**config.mk**
```make
export PLATFORM = ihp-sg13g2
export DESIGN_NAME = inta_sequencer
export DESIGN_NICKNAME = d
export VERILOG_FILES = /design/src/rtl/pic_pkg.sv /design/src/rtl/isr_highest_pick.sv /design/src/rtl/inta_sequencer.sv
export SDC_FILE = /design/constraint.sdc
export NUM_CORES = 1
export LEC_CHECK = 0
export BUFFER_PORTS_ARGS = -buffer_cell sg13g2_buf_4
export CAP_MARGIN = 5
export CORE_ASPECT_RATIO = 0.75
export CORE_MARGIN = 35
export CORE_UTILIZATION = 25
export DETAILED_ROUTE_END_ITERATION = 16
export GPL_TIMING_DRIVEN = 0
export SLEW_MARGIN = 20
export SYNTH_ARGS = -nofsm -noshare
export SYNTH_HDL_FRONTEND = slang
export SYNTH_HIERARCHICAL = 1
export SYNTH_SLANG_ARGS = --single-unit
```
**constraint.sdc**
```tcl
create_clock -name clk -period 7.75 [get_ports clk]
set_input_delay 1.1625 -clock clk [delete_from_list [all_inputs] [get_ports clk]]
set_output_delay 1.1625 -clock clk [all_outputs]
set_load 0.02 [all_outputs]
```
**src/rtl/pic_pkg.sv**
```systemverilog
// Shared definitions for the 8259-style PIC control path.
// Holds the INTA sequencer FSM encoding, the spurious vector level,
// the reset value of last_serviced, and one-hot <-> index helpers
// that both the resolver and the sequencer use.
// No ports (package).
package pic_pkg;

    typedef enum logic [2:0] {
        ST_IDLE  = 3'd0,
        ST_REQ   = 3'd1,
        ST_ACK1  = 3'd2,
        ST_WAIT2 = 3'd3,
        ST_ACK2  = 3'd4
    } state_e;

    localparam logic [2:0] SPURIOUS_LEVEL    = 3'd7;
    localparam logic [7:0] LAST_SERVICED_RST = 8'h80;

    // Index of the lowest set bit; 0 when nothing is set.
    function automatic logic [2:0] onehot2idx(input logic [7:0] oh);
        logic [2:0] idx;
        idx = '0;
        for (int i = 7; i >= 0; i--) begin
            if (oh[i]) idx = 3'(i);
        end
        return idx;
    endfunction

    function automatic logic [7:0] idx2onehot(input logic [2:0] idx);
        return 8'b1 << idx;
    endfunction

endpackage

```
**src/rtl/isr_highest_pick.sv**
```systemverilog
// Combinational selector of the highest-priority In-Service bit.
// Priority rotates: the level just after last_serviced is highest,
// wrapping round, so last_serviced itself is lowest.
// Ports:
//   is_status_i      in  8  current ISR contents
//   last_serviced_i  in  8  one-hot, last level cleared by EOI
//   pick_o           out 8  one-hot of the winning ISR bit, 0 if ISR empty
module isr_highest_pick
    import pic_pkg::*;
(
    input  logic [7:0] is_status_i,
    input  logic [7:0] last_serviced_i,
    output logic [7:0] pick_o
);

    logic [2:0] last_idx;
    logic [2:0] idx;
    logic       found;

    always_comb begin
        pick_o   = '0;
        found    = 1'b0;
        idx      = '0;
        last_idx = onehot2idx(last_serviced_i);
        // Walk k = 1..8 positions past last_serviced; k = 8 wraps onto itself.
        for (int k = 1; k <= 8; k++) begin
            idx = last_idx + 3'(k);
            if (!found && is_status_i[idx]) begin
                pick_o = idx2onehot(idx);
                found  = 1'b1;
            end
        end
    end

endmodule

```
**src/rtl/inta_sequencer.sv**
```systemverilog
// INTA sequencer of the 8259 PIC: raises INT for the resolver's winner,
// runs the two-pulse 8086 acknowledge, owns the ISR, drives the vector
// and executes EOI commands.
// Optional feature: define AEOI_EN to add aeoi_mode (automatic EOI at
// the end of the second INTA pulse).
// Ports:
//   clk, rst_n      clock / asynchronous active-low reset
//   priority_i  8   one-hot winner from resolver (0 = none)
//   inta_n      1   CPU acknowledge, active-low, asynchronous
//   icw2_base   5   vector base T7..T3
//   rotate_on_eoi 1 update last_serviced on each effective EOI
//   eoi_cmd, eoi_specific, eoi_level  EOI command strobe and operands
//   aeoi_mode   1   (AEOI_EN only) automatic EOI enable
//   int_o       1   interrupt request to CPU
//   is_status   8   ISR contents
//   last_serviced 8 one-hot, last level cleared by EOI
//   clr_irr     8   one-cycle pulse clearing the acknowledged IRR bit
//   vector_o    8   {icw2_base, level}
//   vector_oe   1   bus drive enable during the 2nd INTA
module inta_sequencer
    import pic_pkg::*;
#(
    parameter int SYNC_STAGES = 2
) (
    input  logic       clk,
    input  logic       rst_n,
    input  logic [7:0] priority_i,
    input  logic       inta_n,
    input  logic [4:0] icw2_base,
    input  logic       rotate_on_eoi,
    input  logic       eoi_cmd,
    input  logic       eoi_specific,
    input  logic [2:0] eoi_level,
`ifdef AEOI_EN
    input  logic       aeoi_mode,
`endif
    output logic       int_o,
    output logic [7:0] is_status,
    output logic [7:0] last_serviced,
    output logic [7:0] clr_irr,
    output logic [7:0] vector_o,
    output logic       vector_oe
);

    state_e                 state_q, state_d;
    logic [SYNC_STAGES-1:0] inta_sync_q;
    logic                   inta_prev_q;
    logic                   inta_fall, inta_rise;

    logic [2:0] level_q, level_d;
    logic       int_q, int_d;
    logic [7:0] isr_q, isr_d;
    logic [7:0] last_q, last_d;
    logic [7:0] clr_q, clr_d;
    logic [7:0] vec_q, vec_d;
    logic       vec_oe_q, vec_oe_d;

    logic [7:0] set_mask, eoi_mask, aeoi_mask, nsp_pick;
    logic [7:0] eoi_cleared, aeoi_cleared;

    // Edges are taken on the last synchroniser flop against one more flop,
    // so the registered action lands SYNC_STAGES+1 clocks after the pin.
    assign inta_fall = inta_prev_q & ~inta_sync_q[SYNC_STAGES-1];
    assign inta_rise = ~inta_prev_q & inta_sync_q[SYNC_STAGES-1];

    isr_highest_pick u_pick (
        .is_status_i     (isr_q),
        .last_serviced_i (last_q),
        .pick_o          (nsp_pick)
    );

    // State register
    always_ff @(posedge clk or negedge rst_n) begin
        if (!rst_n) begin
            state_q <= ST_IDLE;
        end else begin
            state_q <= state_d;
        end
    end

    // Next-state logic
    always_comb begin
        state_d = state_q;
        case (state_q)
            ST_IDLE:  if (priority_i != '0) state_d = ST_REQ;
            ST_REQ: begin
                // A fall wins over a vanished request: that is the spurious case.
                if (inta_fall)               state_d = ST_ACK1;
                else if (priority_i == '0)   state_d = ST_IDLE;
            end
            ST_ACK1:  if (inta_rise) state_d = ST_WAIT2;
            ST_WAIT2: if (inta_fall) state_d = ST_ACK2;
            ST_ACK2:  if (inta_rise) state_d = ST_IDLE;
            default:  state_d = ST_IDLE;
        endcase
    end

`ifdef AEOI_EN
    logic spurious_q;

    always_ff @(posedge clk or negedge rst_n) begin
        if (!rst_n) begin
            spurious_q <= 1'b0;
        end else if (state_q == ST_REQ && inta_fall) begin
            spurious_q <= (priority_i == '0);
        end
    end
`endif

    // Output / datapath next values
    always_comb begin
        level_d   = level_q;
        int_d     = (state_d == ST_REQ);
        set_mask  = '0;
        vec_d     = vec_q;
        vec_oe_d  = vec_oe_q;
        eoi_mask  = '0;
        aeoi_mask = '0;

        if (state_q == ST_REQ && inta_fall) begin
            if (priority_i == '0) begin
                level_d = SPURIOUS_LEVEL;
            end else begin
                level_d  = onehot2idx(priority_i);
                set_mask = idx2onehot(level_d);
            end
        end
        clr_d = set_mask;

        if (state_q == ST_WAIT2 && inta_fall) begin
            vec_d    = {icw2_base, level_q};
            vec_oe_d = 1'b1;
        end
        if (state_q == ST_ACK2 && inta_rise) begin
            vec_oe_d = 1'b0;
`ifdef AEOI_EN
            if (aeoi_mode && !spurious_q) aeoi_mask = idx2onehot(level_q);
`endif
        end

        if (eoi_cmd) begin
            eoi_mask = eoi_specific ? idx2onehot(eoi_level) : nsp_pick;
        end

        // A bit being set this cycle is not counted as cleared: set wins.
        eoi_cleared  = eoi_mask  & isr_q & ~set_mask;
        aeoi_cleared = aeoi_mask & isr_q & ~set_mask;
        isr_d = (isr_q & ~(eoi_mask | aeoi_mask)) | set_mask;

        last_d = last_q;
        if (rotate_on_eoi) begin
            if (eoi_cleared != '0)       last_d = eoi_cleared;
            else if (aeoi_cleared != '0) last_d = aeoi_cleared;
        end
    end

    // Output and datapath registers
    always_ff @(posedge clk or negedge rst_n) begin
        if (!rst_n) begin
            inta_sync_q <= '1;
            inta_prev_q <= 1'b1;
            level_q     <= '0;
            int_q       <= 1'b0;
            isr_q       <= '0;
            last_q      <= LAST_SERVICED_RST;
            clr_q       <= '0;
            vec_q       <= '0;
            vec_oe_q    <= 1'b0;
        end else begin
            inta_sync_q <= {inta_sync_q[SYNC_STAGES-2:0], inta_n};
            inta_prev_q <= inta_sync_q[SYNC_STAGES-1];
            level_q     <= level_d;
            int_q       <= int_d;
            isr_q       <= isr_d;
            last_q      <= last_d;
            clr_q       <= clr_d;
            vec_q       <= vec_d;
            vec_oe_q    <= vec_oe_d;
        end
    end

    assign int_o         = int_q;
    assign is_status     = isr_q;
    assign last_serviced = last_q;
    assign clr_irr       = clr_q;
    assign vector_o      = vec_q;
    assign vector_oe     = vec_oe_q;

endmodule

```
==> impl_results.md, run 1 <==
- Grt total ovfl: 0
- LEAKAGE: 1140 nW
- Metal4 Track Usage GR: less than 1%
- Int Pwr: ~0.00088 W
- First-pass GRT wire length: between 20,000 and 30,000 um
- Number of max-cap violations: 0
- Clk_skew: 0.00219 ns
- Clock sink count: 43
- Final hold violation count: 0
- CP max stage delay: 0.44 ns
- Sw frac: 42.1%
- Synth area leader: dfrbpq_1
- Detailed Place HPWL: 14,700 um
- Clock buffer depth: 2
- CP Capture Point: last_serviced[5]
- Die X: 255 um
- Clock slew at reported path FFs: 0.03 ns
- Synth top cells by count: 43 x dfrbpq_1, 40 x nor2_1, 32 x o21ai_1, 29 x inv_1, 29 x nand3_1
- Synthesis Warnings: 4
- Share of layout cells above drive strength 1: between 15 and 20%
- Crit path DAT: 3.52 ns
- Placed Cells: 524
- Crit path launch: last_serviced[4]
- Clock network fraction of total power: 9.5%
- Final Non-Filler Cells: 538
- Setup Crit Path Kind: reg -> reg
- Overall power: 0.00153 W
- Ports: 56
- Seq/Total Area, Yosys: approximately a third
- Hold depth: 0
- VDD IR max: 2.66 mV
- Count of final setup violators: 0
- ANT nets after route: 0
- Mapped Avg Cell Area: between 10 and 15 um^2
- Flop pwr share: 27.9%
- Die area: 53,400 um^2
- Clk Latency, worst-skew pair: 0.17 ns
- Post-synth top area share: 32.7%
- CTS Hold Bufs: 0
- Via Count: 3,899
- CP startpoint kind: flop
- Final WL: roughly 18,000 um
- Postcts setup bufs: 0
- Pins over their fanout limit: 0
- Most numerous cell in the Yosys netlist: dfrbpq_1
- GRT Metal2 Usage: 9.49%
- Fill cell count: roughly 1,700
- Synthesized cell area: between 6000 and 7000 um^2
- Minimum clock period: ~3.5 ns
- Vias per cell: roughly 7.2
- Die Y: about 210 um
- Register-to-Register Path Depth: 20
- Synth Instances: roughly 450
- Synth area leaders: dfrbpq_1 33%, mux2_1 7.9%, a221oi_1 5.9%
- Most frequent CP cell: a221oi_1
- Final-report max-slew violation count: 0
- RSZ-0062 raised after global routing: no
- Gr busiest metal: Metal2
- Num CTS Buffers: 9
- Gr usage total: 4.23%
- N_taps: 0
- Number of DRC markers in iteration 0: about 320
- Metal3 usage: 7.45%
- Post-Syn Nets: 469
- Fin crit share: 44.8%
- CTS tree: built
- Post-cts resize count: 0
- Setup tns final: 0 ns
- Detailed Routing Iterations Pass 1: 5
- Root buffer cell: buf_8
- Placer Congestion: ~0.49
- Nets@finish: 557
- Worst r2r src: last_serviced[4]
- Area Overhead vs Synth: 18.5%
- Max Clk Rate: 0.288 GHz
- Ys flop type: dfrbpq_1
- Seq cells post-synth: 43
- Critical path's slowest cell: nand4_1
- Status: finished, final reports clean
- Antenna violations before repair: 0
- Residual DRC: 0
- Largest net degree at the start of global routing: 9
- Crit-path cells: buf_8, buf_1, nor2_2, nand4_1, a221oi_1, a22oi_1, buf_2, a221oi_1, and4_1, buf_8, nand3_1, nand4_1, nand2b_1, o21ai_1, nand3_1, nor2b_1, a221oi_1, o21ai_1, buf_4, mux2_1
- IO buf count: 54
- Hold Path Class: reg -> reg
- H-tree lvl count: 3
- P_sw: 0.000642 W
- Power density cells: 200 nW/um^2
- Core ar.: about 25,000 um^2
- Max transition margin: 72.3%
- Critical path endpoint category: flop
- Routed length per instance: approximately 33 um
- R2R setup slack: 4.28 ns
- Initial Util: around 26%
- Diode count: 0
- CP required: ~7.8 ns
- Site Rows: 36
- Distinct cells, synth: 38
- Pin slew with the least headroom to its limit: 0.695 ns
- Vias in the first global route: between 3,000 and 4,000
- FF-to-FF End: last_serviced[5]
- Largest fanout on the critical path: 8
- Combinational Power Share: between 60 and 70%
metrics by stage:
step	setup slack (ns)	hold slack [ns]	instance area [um^2]	util [%]
after floorplan	5.03	0.184	6450	-
after global placement	4.58	0.184	7230	28.7
after detailed placement	4.43	0.188	7400	29.3
after CTS	4.41	0.195	7640	30.3
after global routing	4.10	0.201	7640	30.3
final	4.28	0.194	7640	30.3
power groups by stage:
stage               sequential (W)  combinational [W]  clock, W
floorplan                 0.000436           0.000641         0
global placement          0.000426           0.000889         0
detailed placement        0.000429           0.000927         0
CTS                       0.000426           0.000930  0.000146
global route              0.000432            0.00101  0.000155
finish                    0.000426           0.000955  0.000144
state kept, by name, indices dropped and copies added, names as in the netlist:
name           flops
clr_irr            8
is_status          8
last_serviced      8
vector_o           8
level_q            3
state_q            3
inta_sync_q        2
int_o              1
inta_prev_q        1
vector_oe          1
critical path: cells and delay by family (launching register included):
kind | cells | cell delay (ns)
muxes | 1 | 0.14
AOI/OAI and AO/OA | 6 | 0.99
DFF | 1 | 0.21
buffers and inverters | 5 | 0.61
and+or+nand+nor | 8 | 1.39
worst min path at each step:
stage | startpoint | end | slack (ns)
2_1_floorplan | inta_sync_q[0] | inta_sync_q[1] | 0.18
3_3_place_gp | inta_sync_q[0] | inta_sync_q[1] | 0.18
3_5_place_dp | inta_sync_q[0] | inta_sync_q[1] | 0.19
4_1_cts | inta_sync_q[0] | inta_sync_q[1] | 0.20
5_1_grt | inta_sync_q[0] | inta_sync_q[1] | 0.20
6_report | inta_sync_q[0] | inta_sync_q[1] | 0.19
layout by cell type (no fill, tap or decap), types with 21 or more instances in the layout:
cell type	instances
buf_4	58
nand2_1	21
a221oi_1	26
dfrbpq_1	43
o21ai_1	32
nor2_1	40
mux2_1	28
inv_1	34
nand3_1	29
buf_1	36
area by class of cell:
class                      count  area, um^2  share of cell area (%)
timing repair buffer          77         951                    12.4
multi-input combinational    350        3930                    51.5
clock buffer                   9         212                    2.78
inverter                      31         172                    2.26
buffer                        23         236                    3.09
clock inverter                 5        27.2                   0.356
sequential                    43        2110                    27.6
metal layers:
metal	up-vias	wire (um)	part of all wire [%]
Metal3	179	8420	48
Metal1	1880	-	-
Metal2	1826	8350	47
Metal4	14	726	4.1
Metal5	-	127	0.72
kinds of logic after synthesis:
| group | after synthesis | share of synthesized area (%) |
|---|---|---|
| flip-flops | 43 | 32.7 |
| AO/OA/AOI/OAI | 107 | 18.7 |
| AND/OR/NAND/NOR | 208 | 30.6 |
| multiplexers | 34 | 11.4 |
| XOR/XNOR | 1 | 0.225 |
| buffers and inverters | 54 | 6.33 |
Note: power is estimated with default switching activity, not from simulation.
==> run 2: changes to the inputs <==
- clock period: 7.75 -> 2.8 ns (I/O delays scaled with it)
==> run 2 against run 1 <==
The flow now finishes with violations (negative setup slack). Clock-buffer cell count did not move. Routed wire length up 8.5%. Via count grew 8.7%. Critical path depth unchanged. Critical path type unchanged. Fmax rose by 21%.
==> impl_results.md, run 2 (same netlist as run 1, synthesis figures left out) <==
- Fin crit share: 102% (+57 points)
- Gr busiest metal: Metal2
- Hold Slack: 0.194 ns (+0.00000700 ns)
- Die area: 53,400 um^2 (unchanged)
- Core ar.: 25,200 um^2 (unchanged)
- Die X: 255 um (unchanged)
- Crit path DAT: 2.91 ns (-0.61 ns)
- H-tree lvl count: 3 (unchanged)
- Site Rows: 36 (unchanged)
- Root buffer cell: buf_8
- Clock slew at reported path FFs: 0.03 ns (about the same)
- Worst r2r src: last_serviced[0]
- Final hold violation count: 0 (unchanged)
- Residual DRC: 0 (unchanged)
- Max Clk Rate: 0.350 GHz (+21%)
- Minimum clock period: 2.86 ns (-0.614 ns)
- Number of DRC markers in iteration 0: 429 (+36%)
- RSZ-0062 raised after global routing: yes
- Fin worst setup slack: -0.0578 ns (-4.34 ns)
- Int Pwr: 0.00279 W (+220%)
- Num CTS Buffers: 9 (unchanged)
- Failing checks: negative setup slack
- Clk Latency, worst-skew pair: 0.17 ns (about the same)
- Placed instance area: 7400 um^2 (unchanged)
- Most frequent cells in the layout: 79 x buf_1, 63 x buf_4, 39 x nor2_1, 37 x dfrbpq_1, 33 x inv_1
- Vias in the first global route: 4,090 (+5.1%)
- Ports: 56 (unchanged)
- Final WL: 19,100 um (+8.5%)
- CP startpoint kind: flop
- Pin slew with the least headroom to its limit: 0.740 ns (+0.0453 ns)
- Placer Congestion: 0.489 (unchanged)
- Setup Crit Path Kind: reg -> reg
- P_sw: 0.00193 W (+200%)
- Die Y: 209 um (unchanged)
- FF-to-FF End: last_serviced[5]
- LEAKAGE: 1100 nW (-3.2%)
- Metal3 usage: 7.61% (+0.16 points)
- First-pass GRT wire length: 28,300 um (+5.5%)
- Grt total ovfl: 0 (unchanged)
- Antenna violations before repair: 0 (unchanged)
- Clock buffer depth: 2 (unchanged)
- Clock sink count: 43 (unchanged)
- Count of final setup violators: 9 (+9)
- CP Capture Point: last_serviced[5]
- Routed length per instance: 31.5 um (-4.0%)
- CTS Hold Bufs: 0 (unchanged)
- Power density cells: 560 nW/um^2 (+180%)
- Pins over their fanout limit: 0 (unchanged)
- CP required: 2.85 ns (-4.95 ns)
- Detailed Routing Iterations Pass 1: 5 (unchanged)
- Initial Util: 25.6% (unchanged)
- Nets@finish: 627 (+13%)
- R2R setup slack: -0.06 ns (-4.34 ns)
- Area Overhead vs Synth: 30.7%
- CTS tree: built
- Clock network fraction of total power: 8.5% (-1.0 points)
- Vias per cell: 6.97 (-3.8%)
- Leading cell type in the layout, fill and taps excluded: buf_1
- Share of layout cells above drive strength 1: 23.0% (+5.9 points)
- IO buf count: 54 (unchanged)
- Largest net degree at the start of global routing: 9 (unchanged)
- Hold Path Class: reg -> reg
- Combinational Power Share: 66.5% (+3.9 points)
- Diode count: 0 (unchanged)
- Metal4 Track Usage GR: 0.0787% (-0.016 points)
- Setup tns final: -0.304 ns (-0.304 ns)
- Gr usage total: 4.45% (+0.22 points)
- VDD IR max: 16.0 mV (+500%)
- Detailed Place HPWL: 14,700 um (unchanged)
- Max transition margin: 70.5% (-1.8 points)
- N_taps: 0 (unchanged)
- Largest fanout on the critical path: 8 (unchanged)
- ANT nets after route: 0 (unchanged)
- Status: finished, violations left
- Number of max-cap violations: 0 (unchanged)
- Final-report max-slew violation count: 0 (unchanged)
- Final instance area: 8430 um^2 (+10%)
- Final cell utilization of the core: 33.4% (+3.1 points)
- Flop pwr share: 25.0% (-2.9 points)
- GRT Metal2 Usage: 10.3% (+0.86 points)
- Crit path launch: last_serviced[0]
- Sw frac: 40.9% (-1.2 points)
- Clk_skew: 0.00228 ns (+0.0000946 ns)
- Critical path endpoint category: flop
- Register-to-Register Path Depth: 20 (unchanged)
- Via Count: 4,237 (+8.7%)
## run 2: worst min path at each step
| stage | startpoint | to | cells past startpoint |
|---|---|---|---|
| floorplan | inta_sync_q[0] | inta_sync_q[1] | 0 |
| global placement | inta_sync_q[0] | inta_sync_q[1] | 0 |
| detailed placement | inta_sync_q[0] | inta_sync_q[1] | 0 |
| CTS | inta_sync_q[0] | inta_sync_q[1] | 0 |
| global route | inta_sync_q[0] | inta_sync_q[1] | 0 |
| finish | inta_sync_q[0] | inta_sync_q[1] | 0 |
## run 2: repair_timing
item | 4_1_cts | 5_1_grt
setup buffers | 47 | 30
gates cloned | 0 | 0
gates resized for setup | 38 | 15
setup endpoints to repair | 8 | 9
pin swaps | 23 | 24
## run 2: metrics by stage
stage	worst slack [ns]	total power, W	std cells
floorplan	0.0835	0.00298	447
global placement	-0.369	0.00364	501
detailed placement	-0.521	0.00375	524
CTS	0.00102	0.00451	582
global route	-0.221	0.00495	608
finish	-0.0578	0.00472	608
## run 2: routing by layer
metal   wire [um]  vias up
Metal1          -     2018
Metal2       9170     1983
Metal3       8800      225
Metal4       1100       11
Metal5         59        -
## run 2: cell type report
| class | count | area, um^2 |
|---|---|---|
| buffer | 18 | 191 |
| sequential | 43 | 2120 |
| fill | 1649 | 16800 |
| timing repair buffer | 152 | 1690 |
| clock inverter | 5 | 27.2 |
| inverter | 31 | 174 |
| clock buffer | 9 | 212 |
| multi-input combinational | 350 | 4020 |
## run 2: power by group through the flow
stage                     sequential (W)  combinational [W]  clock, W
after CTS                        0.00118            0.00292  0.000405
after floorplan                  0.00121            0.00177         0
after global routing             0.00120            0.00332  0.000429
after global placement           0.00118            0.00246         0
final                            0.00118            0.00314  0.000399
after detailed placement         0.00119            0.00257         0
## run 2: worst max-delay path, cell delays in order, from the launching register on
cell and delay (ns):
dfrbpq_2 0.20, buf_8 0.09, or2_2 0.17, buf_8 0.10, nor3_2 0.10, a21oi_1 0.11, o21ai_1 0.12, mux4_1 0.31
buf_8 0.10, a221oi_1 0.22, or4_1 0.15, nand4_1 0.14, nand2b_1 0.07, o21ai_1 0.10, nand3_1 0.09, buf_2 0.10
and2_2 0.09, a221oi_1 0.05, o21ai_1 0.11, buf_4 0.15, mux2_1 0.17
